[src/rtl/upc_sequencer.sv]
// Microprogram sequencer: registered micro-PC with conditional branching,
// a LIFO return stack for CALL/RET, and sticky stack overflow/underflow flags.
module upc_sequencer #(
    parameter int UPC_W = 5,
    parameter int DEPTH = 4,
    parameter int NCOND = 4
) (
    input  logic                       clk,
    input  logic                       reset,
    input  logic [2:0]                 op,
    input  logic [UPC_W-1:0]           target,
    input  logic [$clog2(NCOND)-1:0]   cond_sel,
    input  logic [NCOND-1:0]           cond,
    input  logic                       stall,
    input  logic                       err_clr,
    output logic [UPC_W-1:0]           upc,
    output logic [$clog2(DEPTH):0]     sp,
    output logic                       stack_full,
    output logic                       stack_empty,
    output logic                       ovf_err,
    output logic                       unf_err
);

    localparam int SP_W  = $clog2(DEPTH) + 1;
    localparam int IDX_W = $clog2(DEPTH);

    typedef enum logic [2:0] {
        OP_NEXT    = 3'd0,
        OP_JUMP    = 3'd1,
        OP_JMPT    = 3'd2,
        OP_JMPF    = 3'd3,
        OP_CALL    = 3'd4,
        OP_RET     = 3'd5,
        OP_HOLD    = 3'd6,
        OP_RESTART = 3'd7
    } op_t;

    logic [UPC_W-1:0] stack_mem [DEPTH];

    op_t              op_dec;
    logic [UPC_W-1:0] inc;
    logic             cond_bit;
    logic [IDX_W-1:0] push_idx;
    logic [IDX_W-1:0] pop_idx;
    logic [SP_W-1:0]  sp_plus;
    logic [SP_W-1:0]  sp_minus;

    logic [UPC_W-1:0] next_upc;
    logic [SP_W-1:0]  next_sp;
    logic             push_en;
    logic             ovf_set;
    logic             unf_set;

    assign op_dec      = op_t'(op);
    assign inc         = upc + UPC_W'(1);
    assign cond_bit    = cond[cond_sel];
    assign sp_plus     = sp + SP_W'(1);
    assign sp_minus    = sp - SP_W'(1);
    assign push_idx    = sp[IDX_W-1:0];
    assign pop_idx     = sp_minus[IDX_W-1:0];
    assign stack_full  = (sp == SP_W'(DEPTH));
    assign stack_empty = (sp == '0);

    // Next micro-PC, stack pointer and error-set decisions for the current op.
    always_comb begin
        next_upc = upc;
        next_sp  = sp;
        push_en  = 1'b0;
        ovf_set  = 1'b0;
        unf_set  = 1'b0;
        unique case (op_dec)
            OP_NEXT: next_upc = inc;
            OP_JUMP: next_upc = target;
            OP_JMPT: next_upc = cond_bit ? target : inc;
            OP_JMPF: next_upc = cond_bit ? inc : target;
            OP_CALL: begin
                if (stack_full) begin
                    next_upc = inc;
                    ovf_set  = 1'b1;
                end else begin
                    next_upc = target;
                    next_sp  = sp_plus;
                    push_en  = 1'b1;
                end
            end
            OP_RET: begin
                if (stack_empty) begin
                    next_upc = '0;
                    unf_set  = 1'b1;
                end else begin
                    next_upc = stack_mem[pop_idx];
                    next_sp  = sp_minus;
                end
            end
            OP_HOLD:    next_upc = upc;
            OP_RESTART: begin
                next_upc = '0;
                next_sp  = '0;
            end
            default:    next_upc = upc;
        endcase
    end

    // Control state; stall freezes everything including err_clr.
    always_ff @(posedge clk or negedge reset) begin
        if (!reset) begin
            upc     <= '0;
            sp      <= '0;
            ovf_err <= 1'b0;
            unf_err <= 1'b0;
        end else if (!stall) begin
            upc     <= next_upc;
            sp      <= next_sp;
            ovf_err <= ovf_set | (ovf_err & ~err_clr);
            unf_err <= unf_set | (unf_err & ~err_clr);
        end
    end

    always_ff @(posedge clk or negedge reset) begin
        if (!reset) begin
            for (int i = 0; i < DEPTH; i++) begin
                stack_mem[i] <= '0;
            end
        end else if (!stall && push_en) begin
            stack_mem[push_idx] <= inc;
        end
    end

endmodule

[config.mk]
export PLATFORM = ihp-sg13g2
export DESIGN_NAME = upc_sequencer
export DESIGN_NICKNAME = d
export VERILOG_FILES = /design/src/rtl/upc_sequencer.sv
export SDC_FILE = /design/constraint.sdc
export NUM_CORES = 1
export LEC_CHECK = 0
export BUFFER_PORTS_ARGS = -buffer_cell sg13g2_buf_1
export CAP_MARGIN = 20
export CORE_MARGIN = 25
export CORE_UTILIZATION = 56
export DETAILED_ROUTE_END_ITERATION = 10
export PLACE_DENSITY = 0.78
export SLEW_MARGIN = 20
export SYNTH_ARGS = -nofsm -noshare
export SYNTH_HDL_FRONTEND = slang
export SYNTH_SLANG_ARGS = --single-unit
[constraint.sdc]
create_clock -name clk -period 1.25 [get_ports clk]
set_clock_uncertainty 0.05 [all_clocks]
set_input_delay 0.25 -clock clk [delete_from_list [all_inputs] [get_ports clk]]
set_output_delay 0.25 -clock clk [all_outputs]
set_load 0.01 [all_outputs]
; Word level (Yosys, flattened, before mapping)
; Index checks and enable logic that the tools add are counted.
[word_totals]
ff_bits = 30
in_bits = 18
[classes]
n_addsub = 3
n_lt_le_gt_ge = 4
n_eq_ne = 10
n_mux = 22
bitwise = 9
reduce_logical = 8
[ops]
columns = op, n
row1 = $mux 5, 7
row2 = $pmux 5 s7, 1
row3 = $bwmux 20, 1
row4 = $eq 3x3->1 const B, 5
row5 = $bmux 5 s2, 1
row6 = $demux 5 s2, 1
row7 = $pmux 3 s3, 1
row8 = $mux 1, 7
row9 = $eq 3x2->1 const B, 2
row10 = $ge 3x3->1 const B, 2
row11 = $logic_not 3->1, 2
row12 = $mux 3, 2
row13 = $not 2->3, 2
row14 = $add 5x1->5 const B, 1
row15 = $ne 2x2->1 const B, 2
row16 = $reduce_and 4->1, 1
row17 = $add 3x1->3 const B, 1
row18 = $eq 3x1->1 const B, 1
row19 = $lt 2x3->1 const B, 1
row20 = $lt 3x1->1 const B, 1
row21 = $not 1->1, 3
row22 = $reduce_bool 3->1, 1
row23 = $sub 3x1->3 const B, 1
row24 = $and 1x1->1, 2
row25 = 5 further kinds, 7

; Longest topological paths before layout
; Gate-level depths: netlist of the first run.
[logic_depth]
ltp_word = 7
ltp_mapped = 7

; Worst setup path after synthesis of the first run
; No wires, ideal clock.
[synth_path]
path_kind = input-to-reg
start = in cond_sel[0]
end = reg upc[0]
t_arrival_ns = 0.923
path_slack_ns = 0.153
stages = 5
path_buffers = 0
cell_sequence = mux4_1 > mux2_1 > o21ai_1 > a221oi_1 > o21ai_1
[synth_between]
elab_chain_cells = 4
elab_cells_between_ends = 5
classes_between = mux: 5
[synth_lines]
columns = element, line
row1 = "start, declared", 12  ; input logic [$clog2(NCOND)-1:0] cond_sel,
row2 = $bmux 1 s2 *, 56  ; assign cond_bit = cond[cond_sel];
row3 = $mux 1 (not written as such) *, 56
row4 = $mux 5 (on tied branches), "74, 75"
row5 = $pmux 5 s7 *, 71  ; unique case (op_dec)
row6 = "end signal, assigned", 112  ; upc <= next_upc;
row7 = "end, declared", 16  ; output logic [UPC_W-1:0] upc,
; Every way passes the cells marked *; elsewhere a longest branch is shown, timed or not. The select of a mux whose other input is x is not followed.
; A chain may end at the register's enable or synchronous reset.

; Worst setup path in the final report of the first run
[layout_path]
start = reg sp[0]
end = out stack_empty
[layout_between]
elab_chain_cells = 1
[layout_lines]
columns = element, line
row1 = "start, declared", 17  ; output logic [$clog2(DEPTH):0] sp,
row2 = "start signal, assigned", 113  ; sp <= next_sp;
row3 = $logic_not 3->1, 62  ; assign stack_empty = (sp == '0);
row4 = "end, declared", 19  ; output logic stack_empty,
; No other way between the ends.

==> results of run 1 <==
[cell families after synthesis]
family                 count (synthesis)
AND/OR/NAND/NOR                       49
buffers and inverters                 18
AO/OA/AOI/OAI                         37
XOR/XNOR                               4
flip-flops                            30
multiplexers                          24
[flip-flops by register name (all words and copies together) (netlist names)]
name and count:
ovf_err 1, sp 3, stack_mem 20, unf_err 1, upc 5
[per-stage QoR]
step	TNS, ns	utilization [%]
6_report	0	66.5
5_1_grt	0	66.5
4_1_cts	0	66.5
3_5_place_dp	-0.0585	63.8
3_3_place_gp	0	63.8
2_1_floorplan	0	-
[how the worst max path moves through the flow]
stage | from | end | slack [ns] | depth (start not counted)
2_1_floorplan | cond_sel[0] | upc[0] | 0.15 | 5
3_3_place_gp | cond_sel[0] | upc[2] | 0.01 | 6
3_5_place_dp | cond_sel[0] | upc[2] | -0.03 | 6
4_1_cts | sp[0] | stack_empty | 0.1 | 2
5_1_grt | sp[0] | upc[2] | 0.04 | 5
6_report | sp[0] | stack_empty | 0.09 | 2
[power groups by stage]
stage	Sequential (W)	Clock (W)	Combinational, W
detailed placement	0.00203	0	0.00102
floorplan	0.00199	0	0.000710
CTS	0.00201	0.000487	0.00103
finish	0.00201	0.000481	0.00104
global route	0.00204	0.000528	0.00113
global placement	0.00200	0	0.00100
[worst max-delay path, stage by stage (launching register included)]
cell and delay, ns:
dfrbpq_1 0.24, nor3_2 0.24, buf_1 0.16
[layout make-up]
| type | instances | area (µm²) |
|---|---|---|
| clock buffers | 9 | 131 |
| flip-flops and latches | 30 | 1470 |
| clock inverters | 2 | 10.9 |
| multi-input cells | 114 | 1450 |
| inverters | 9 | 49.0 |
| fillers | 243 | 1770 |
| repair buffers | 51 | 401 |
[placed cells by master, fill, tap and decap left out]
master    netlist  layout
a22oi_1         4       4
dfrbpq_1       30      30
a221oi_1        3       3
buf_8           1       1
nand2_2         2       2
nor2_2          2       2
o21ai_1        16      16
inv_1           9      11
nand3b_1        2       2
nand4_1         2       2
or2_1           3       3
buf_4           5      10
nand2b_1        4       4
a21o_1          7       7
nor2_1          2       2
or2_2           1       1
a21oi_1         7       7
buf_1           0      45
and2_1          3       3
nand3_1        10      10
nor3_1          3       3
mux4_1          6       6
mux2_1         18      18
xor2_1          1       1
nor3_2          1       1
buf_2           3       4
nand2_1        10      10
nor2b_1         4       4
xnor2_1         3       3
[per-layer routing]
metal	vias to the layer above	GRT usage (%)	wire [µm]
Metal1	718	-	-
Metal4	0	0	145
Metal2	633	14.5	3310
Metal5	-	0	0
Metal3	31	8.37	2460
==> impl_results.md, run 1 <==
* Status: complete, no violations
* Tot Pwr at 0.00353 W
* Detailed-route wire length at ~5.9 mm
* Final GP Congestion at roughly 0.52
* Die ar. at 0.0154 mm²
* Die W at 124 µm
* Core Area at 0.00527 mm²
* Worst Tran Pin Value at 0.260 ns
* Nets at between 200 and 250
* Syn Area/Cell at 19.1 µm²
* Clock Sink Count at 30
* Reg-to-Reg End: sp[1]
* Worst Hold Path EP: upc[0]
* Combinational power share at between 20 and 30%
* R2R depth at 5
* Sw Ratio at approximately 25%
* Area grow syn2layout at 13.6%
* Largest family of logic cells by synthesized area: multiplexers
* DP HPWL at about 4.7 mm
* Crit. End Element: output pin
* Max-fanout violation count at 0
* Initial antenna violation count at 0
* Static Leakage at between 100 and 150 nW
* H-tree depth at 3
* First-pass GRT wire length at 9.61 mm
* Syn Nets at 180
* Placed cell count at slightly above 200
* Antenna cells at 0
* Synth unique cells at 28
* CTS Buffer Depth at 2
* Total gr overflow at 0
* DRT antenna net count at 0
* Clk pwr share at 13.6%
* Nature of the critical path startpoint: flop
* CTS Buf Count at 9
* Worst path required time at around 0.95 ns
* Vias per cell at between 6 and 7
* Final Non-Filler Cells at about 220
* CTS tree: done
* Final instance area at between 0.003 and 0.004 mm²
* 1st-iter DRT viols at approximately 120
* FMAX at approximately 0.86 GHz
* Hold slack at roughly 0.17 ns
* GRT Total Usage at under 10%
* Tap Cells at 0
* Post-CTS Setup Bufs at 0
* Top post-synthesis cells by area: dfrbpq_1, mux2_1, mux4_1
* Maxcap violations at 0
* Setup Viol. Count Final at 0
* Dpl cell area at roughly 0.0034 mm²
* DR WL/cell at about 28 µm
* Final worst slack at 0.0911 ns
* Root cell of the clock tree: buf_4
* Vias in the first global route at 1,499
* Seq pwr share at a little under three fifths
* Setup CP Type: reg -> out
* Synth area leader: dfrbpq_1
* Min cycle time layout at between 1 and 1.5 ns
* Int Pwr at 0.00264 W
* Routed via count at roughly 1,400
* Register area share after synthesis at 47.6%
* Worst-path clk slew at 0.04 ns
* Critical R2R Launch: sp[0]
* Max VDD drop at ~10 mV
* Cell area after synthesis at about 0.0031 mm²
* Xor-xnor portion of the synthesized cell area at under 10%
* Mapped Cells at around 160
* Cts hold-fix bufs at 0
* Min-Delay Path Class: in -> reg
* Hold violation count in the final report at 0
* RSZ-0062 raised after global routing: no
* Prevailing post-synth register cell: dfrbpq_1
* Compound-Gate Fraction of Synth Area at ~12%
* P per Cell Area at between 1000 and 1500 mW/mm²
* Clock Latency Late Sink at between 0.2 and 0.25 ns
* Resize count post-CTS at 0
* Crit share post-route at 92.7%
* Critical Path AT at roughly 0.86 ns
* Ports at 30
* Largest net degree at the start of global routing at 9
* Hold Crit Start: target[0]
* IO buf count at 29
* Worst rel slew slack at between 80% and 90%
* R2R setup slack at 0.13 ns
* Number of remaining DRC errors at 0
* Post-placement setup slack at -0.0345 ns
* WHS Path Cells at 3
* Most instantiated library cell after synthesis: dfrbpq_1
* Post-synth top cells: dfrbpq_1, mux2_1, o21ai_1
* Ratio of cells with drive above 1 in the final layout at 9.77%
* Starting Density at between 50% and 60%
* Std cell rows at 19
* Warnings from Yosys at 1
* Crit path max fanout at 5
* Top-area cell type share of the netlist area at a little under half
* Fin. max-slew vios at 0
* NetSw at 0.000893 W
* Die Y at between 100 and 150 µm
* Drt pass-1 iters at 4
* Multiplexer share of the synthesized area at 18.0%
* Seq cells post-synth at 30
* Simple-Gate Fraction of Synth Area at between 10% and 20%
(Power assumes the default switching activity.)
==> run 2, diff against run 1 <==
--- a/config.mk
+++ b/config.mk
@@ -9,6 +9,9 @@
 export CAP_MARGIN = 20
+export CELL_PAD_IN_SITES_DETAIL_PLACEMENT = 0
+export CELL_PAD_IN_SITES_GLOBAL_PLACEMENT = 1
 export CORE_MARGIN = 25
-export CORE_UTILIZATION = 56
+export CORE_UTILIZATION = 46
 export DETAILED_ROUTE_END_ITERATION = 10
 export PLACE_DENSITY = 0.78
+export REMOVE_ABC_BUFFERS = 1
 export SLEW_MARGIN = 20
--- a/constraint.sdc
+++ b/constraint.sdc
@@ -4,2 +4,2 @@
 set_output_delay 0.25 -clock clk [all_outputs]
-set_load 0.01 [all_outputs]
+set_load 0.02 [all_outputs]
==> run 2 against run 1 <==
Setup slack got worse by 0.0038 ns; register-to-register slack is essentially flat; routed wire length grew 3.2%; maximum frequency down 0.32%; critical endpoint is now stack_full; die area is 13% higher; clock-buffer cell count unchanged; sequential share of layout area is 0.19 points lower; clock power is 4% higher; cell count rose by 0.47%; global-route usage shrank 0.48 points.
==> impl_results.md, run 2 (synthesis results as in run 1) <==
* NetSw at between 0.0009 and 0.001 W
* Vias in the first global route at 1,455
* Vias per cell at 6.26
* Worst Tran Pin Value at a little under 0.3 ns
* Metal3 Routed Length at approximately 2.6 mm
* Largest net degree at the start of global routing at 9
* Fin. max-slew vios at 0
* Final GP Congestion at 0.513
* Routed wl Metal4 at roughly 230 µm
* WHS Path Cells at 3
* Nature of the critical path startpoint: flop
* P per Cell Area at about 1000 mW/mm²
* R2R depth at 5
* IO buf count at 29
* Tot Pwr at between 0.003 and 0.004 W
* DRT antenna net count at 0
* Ratio of cells with drive above 1 in the final layout at 10.6%
* Final Non-Filler Cells at between 200 and 250
* Min-Delay Path Class: in -> reg
* Seq pwr share at a little under three fifths
* Std cell rows at 21
* Biggest regs: stack_mem x20, upc x5, sp x3
* Worst-path clk slew at approximately 0.040 ns
* Dpl cell area at between 0.003 and 0.004 mm²
* Worst rel slew slack at around nine tenths
* Area grow syn2layout at 14.1%
* Cts hold-fix bufs at 0
* Placed cell count at approximately 200
* Number of remaining DRC errors at 0
* Crit share post-route at between 90% and 100%
* Commonest non-fill, non-tap cell in the layout: buf_1
* Detailed-route wire length at 6.11 mm
* Final instance area at around 0.0035 mm²
* DR WL/cell at between 20 and 30 µm
* Max-fanout violation count at 0
* Starting Density at a little under half
* Crit. End Element: output pin
* Commonest cells after routing, fill and taps aside: buf_1, dfrbpq_1, mux2_1
* Status: complete, no violations
* Max FFs per register at 20
* Core Area at 0.00644 mm²
* Setup CP Type: reg -> out
* Static Leakage at 200 nW
* H-tree depth at 3
* TNS Setup at 0 ns
* Int Pwr at around 0.0026 W
* Hold violation count in the final report at 0
* Sw Ratio at 26.0%
* Finished Core Util at a little over half
* 1st-iter DRT viols at 76
* Nets at ~230
* Initial antenna violation count at 0
* Die ar. at between 0.015 and 0.02 mm²
* CTS tree: done
* Setup Viol. Count Final at 0
* CTS Buffer Depth at 2
* Die Y at approximately 130 µm
* Tap Cells at 0
* Min cycle time layout at 1.16 ns
* Crit path max fanout at 7
* Total gr overflow at 0
* DP HPWL at 4.87 mm
* Largest register by flop count: stack_mem
* Metal2 wire length at ~3.3 mm
* Critical Path AT at 0.86 ns
* R2R setup slack at about 0.14 ns
* Worst path required time at around 0.95 ns
* Root cell of the clock tree: buf_4
* Die W at 132 µm
* Combinational power share at between 20 and 30%
* Antenna cells at 0
* GRT Total Usage at between 5 and 6%
* Max VDD drop at 6.91 mV
* Post-CTS Setup Bufs at 0
* First-pass GRT wire length at roughly 9.6 mm
* FMAX at 0.860 GHz
* Clock Latency Late Sink at approximately 0.22 ns
* Resize count post-CTS at 0
* Clk pwr share at roughly 14%
* Clock Sink Count at 30
* RSZ-0062 raised after global routing: no
* Drt pass-1 iters at 4
* CTS Buf Count at 9
* Maxcap violations at 0
* Routed via count at 1,352
* Ports at 30
run 2: area by class of cell:
type                            count  area (µm²)
Fill cell                         365        2910
Clock inverter                      2        10.9
Sequential cell                    30        1470
Clock buffer                        9         131
Multi-Input combinational cell    114        1450
Timing Repair Buffer               52         417
Inverter                            9        49.0
run 2: power groups by stage:
stage                     sequential, W  clock, W  combinational [W]
after floorplan                 0.00209         0           0.000618
after CTS                       0.00202  0.000515            0.00106
after global placement          0.00201         0            0.00104
after global routing            0.00205  0.000552            0.00115
after detailed placement        0.00203         0            0.00105
final                           0.00201  0.000498            0.00105
run 2: through the flow:
stage               setup slack [ns]  hold WS [ns]
floorplan                    -0.0494         0.212
global placement           -0.000472         0.225
detailed placement           -0.0478         0.228
CTS                           0.0757         0.160
global route                 0.00532         0.167
finish                        0.0874         0.166
run 2: critical path: stages (launching register included):
cell and delay (ns):
dfrbpq_1 0.24, nor2_2 0.13, and2_1 0.13, buf_1 0.13
run 2: metal layers:
metal	vias to the layer above	global-route usage, %	share of wire [%]
Metal1	725	-	-
Metal2	600	12.7	53
Metal3	27	7.87	43
Metal4	0	0.289	3.8
Metal5	-	0	0
run 2: worst paths after layout:
check,startpoint,to
max,sp[1],stack_full
min reg2reg,stack_mem[0],stack_mem[0]
min,target[2],upc[2]
max reg2reg,sp[1],upc[2]
max in group asynchronous,reset,upc[3]
min in group asynchronous,reset,stack_mem[17]
==> run 3, diff against run 2 <==
PLACE_DENSITY = 0.9   (was 0.78)
==> run 3 against run 2 <==
Routed wire length rose by 2.4%; total power hardly changed; flip-flop and latch count is the same; critical endpoint is now stack_empty; cell count down 1.9%; via count up 1.3%; setup slack improved by 0.0064 ns; highest routed layer unchanged; critical path type unchanged.
==> impl_results.md, run 3 (synthesis results as in run 1) <==
* Clock Sink Count at 30
* Crit share post-route at 92.5%
* Largest register by flop count: stack_mem
* First-pass GRT wire length at 9.68 mm
* Largest net degree at the start of global routing at 9
* Die W at between 100 and 150 µm
* Min cycle time layout at about 1.2 ns
* Worst path required time at 0.95 ns
* DR WL/cell at 29.5 µm
* Status: complete, no violations
* Crit. End Element: output pin
* Area grow syn2layout at 13.1%
* Ratio of cells with drive above 1 in the final layout at 10.4%
* Fin. max-slew vios at 0
* Vias in the first global route at 1,407
* GRT Total Usage at between 5 and 6%
* Tap Cells at 0
* Core Area at 0.00644 mm²
* Max VDD drop at 19.3 mV
* Worst rel slew slack at between 80 and 90%
* Uppermost layer routed: Metal4
* 1st-iter DRT viols at around 90
* Critical Path AT at 0.86 ns
* TNS Setup at 0 ns
* IO buf count at 29
* Commonest non-fill, non-tap cell in the layout: buf_1
* Starting Density at between 40% and 50%
* Vias per cell at ~6.5
* Hold violation count in the final report at 0
* FMAX at between 0.8 and 0.9 GHz
* DP HPWL at approximately 5 mm
* Nets at 230
* Min-Delay Path Class: in -> reg
* Metal2 wire length at around 3.7 mm
* Crit path max fanout at 8
* Std cell rows at 21
* CTS tree: done
* Metal3 Routed Length at 2.18 mm
* Ports at 30
* Initial antenna violation count at 0
* Max-fanout violation count at 0
* Max FFs per register at 20
* Nature of the critical path startpoint: flop
* Number of remaining DRC errors at 0
* Routed via count at around 1,400
* Antenna cells at 0
* Worst Tran Pin Value at 0.268 ns
* Biggest regs: stack_mem x20, upc x5, sp x3
* H-tree depth at 3
* DRT antenna net count at 0
* Static Leakage at approximately 200 nW
* Detailed-route wire length at ~6.3 mm
* Setup CP Type: reg -> out
* Routed wl Metal4 at 326 µm
* Total gr overflow at 0
* Die Y at ~130 µm
* Final GP Congestion at slightly below 0.5
* Worst-path clk slew at 0.04 ns
* Commonest cells after routing, fill and taps aside: buf_1, dfrbpq_1, mux2_1
* Root cell of the clock tree: buf_4
* Tot Pwr at roughly 0.0036 W
* Die ar. at between 0.015 and 0.02 mm²
* CTS Buffer Depth at 2
* P per Cell Area at between 1000 and 1500 mW/mm²
* CTS Buf Count at 9
* Hold slack at roughly 0.17 ns
* Drt pass-1 iters at 4
* RSZ-0062 raised after global routing: no
* Maxcap violations at 0
* Clock Latency Late Sink at 0.22 ns
* Setup Viol. Count Final at 0
-- run 3: stage by stage --
stage	worst slack (ns)	instance area, µm²	utilization [%]	instances
2_1_floorplan	-0.0494	2970	-	153
5_1_grt	0.0178	3490	54.3	212
4_1_cts	0.0379	3490	54.2	212
3_3_place_gp	0.0230	3350	52.0	201
3_5_place_dp	-0.0189	3350	52.0	201
6_report	0.0938	3490	54.3	212
-- run 3: final cells by class --
type	count	area [µm²]
inverters	9	49.0
fillers	354	2940
multi-input cells	114	1450
clock inverters	2	10.9
repair buffers	48	386
flip-flops and latches	30	1470
clock buffers	9	131
-- run 3: what timing repair did --
action                     in CTS  in global routing
gates resized for setup         0                  1
setup buffers                   0                  0
hold buffers                    0                  0
setup endpoints to repair       0                  1
-- run 3: final timing paths --
path / startpoint / endpoint / slack, ns / cells after the start
setup / recovery: sp[2] / stack_empty / 0.09 / 2
hold / removal: target[2] / upc[2] / 0.17 / 3
setup reg to reg: sp[1] / upc[4] / 0.11 / 6
hold reg to reg: stack_mem[0] / stack_mem[0] / 0.24 / 2
max in group asynchronous: reset / stack_mem[19] / 0.54 / 2
min in group asynchronous: reset / stack_mem[6] / 0.31 / 1
-- run 3: report_power, final --
part / total, W / switching (W) / internal [W]
registers: 0.00203 / 0.000200 / 0.00183
logic: 0.00104 / 0.000517 / 0.000523
clock network: 0.000488 / 0.000221 / 0.000267
-- run 3: critical path, cell delays in order, from the launching register on --
cell and delay [ns]:
dfrbpq_1 0.26, nor3_2 0.21, buf_1 0.18
-- run 3: routing by layer --
layer / vias to the layer above / track usage, %
Metal1: 713 / -
Metal2: 616 / 14.4
Metal3: 40 / 6.51
Metal4: 0 / 0.447
Metal5: - / 0
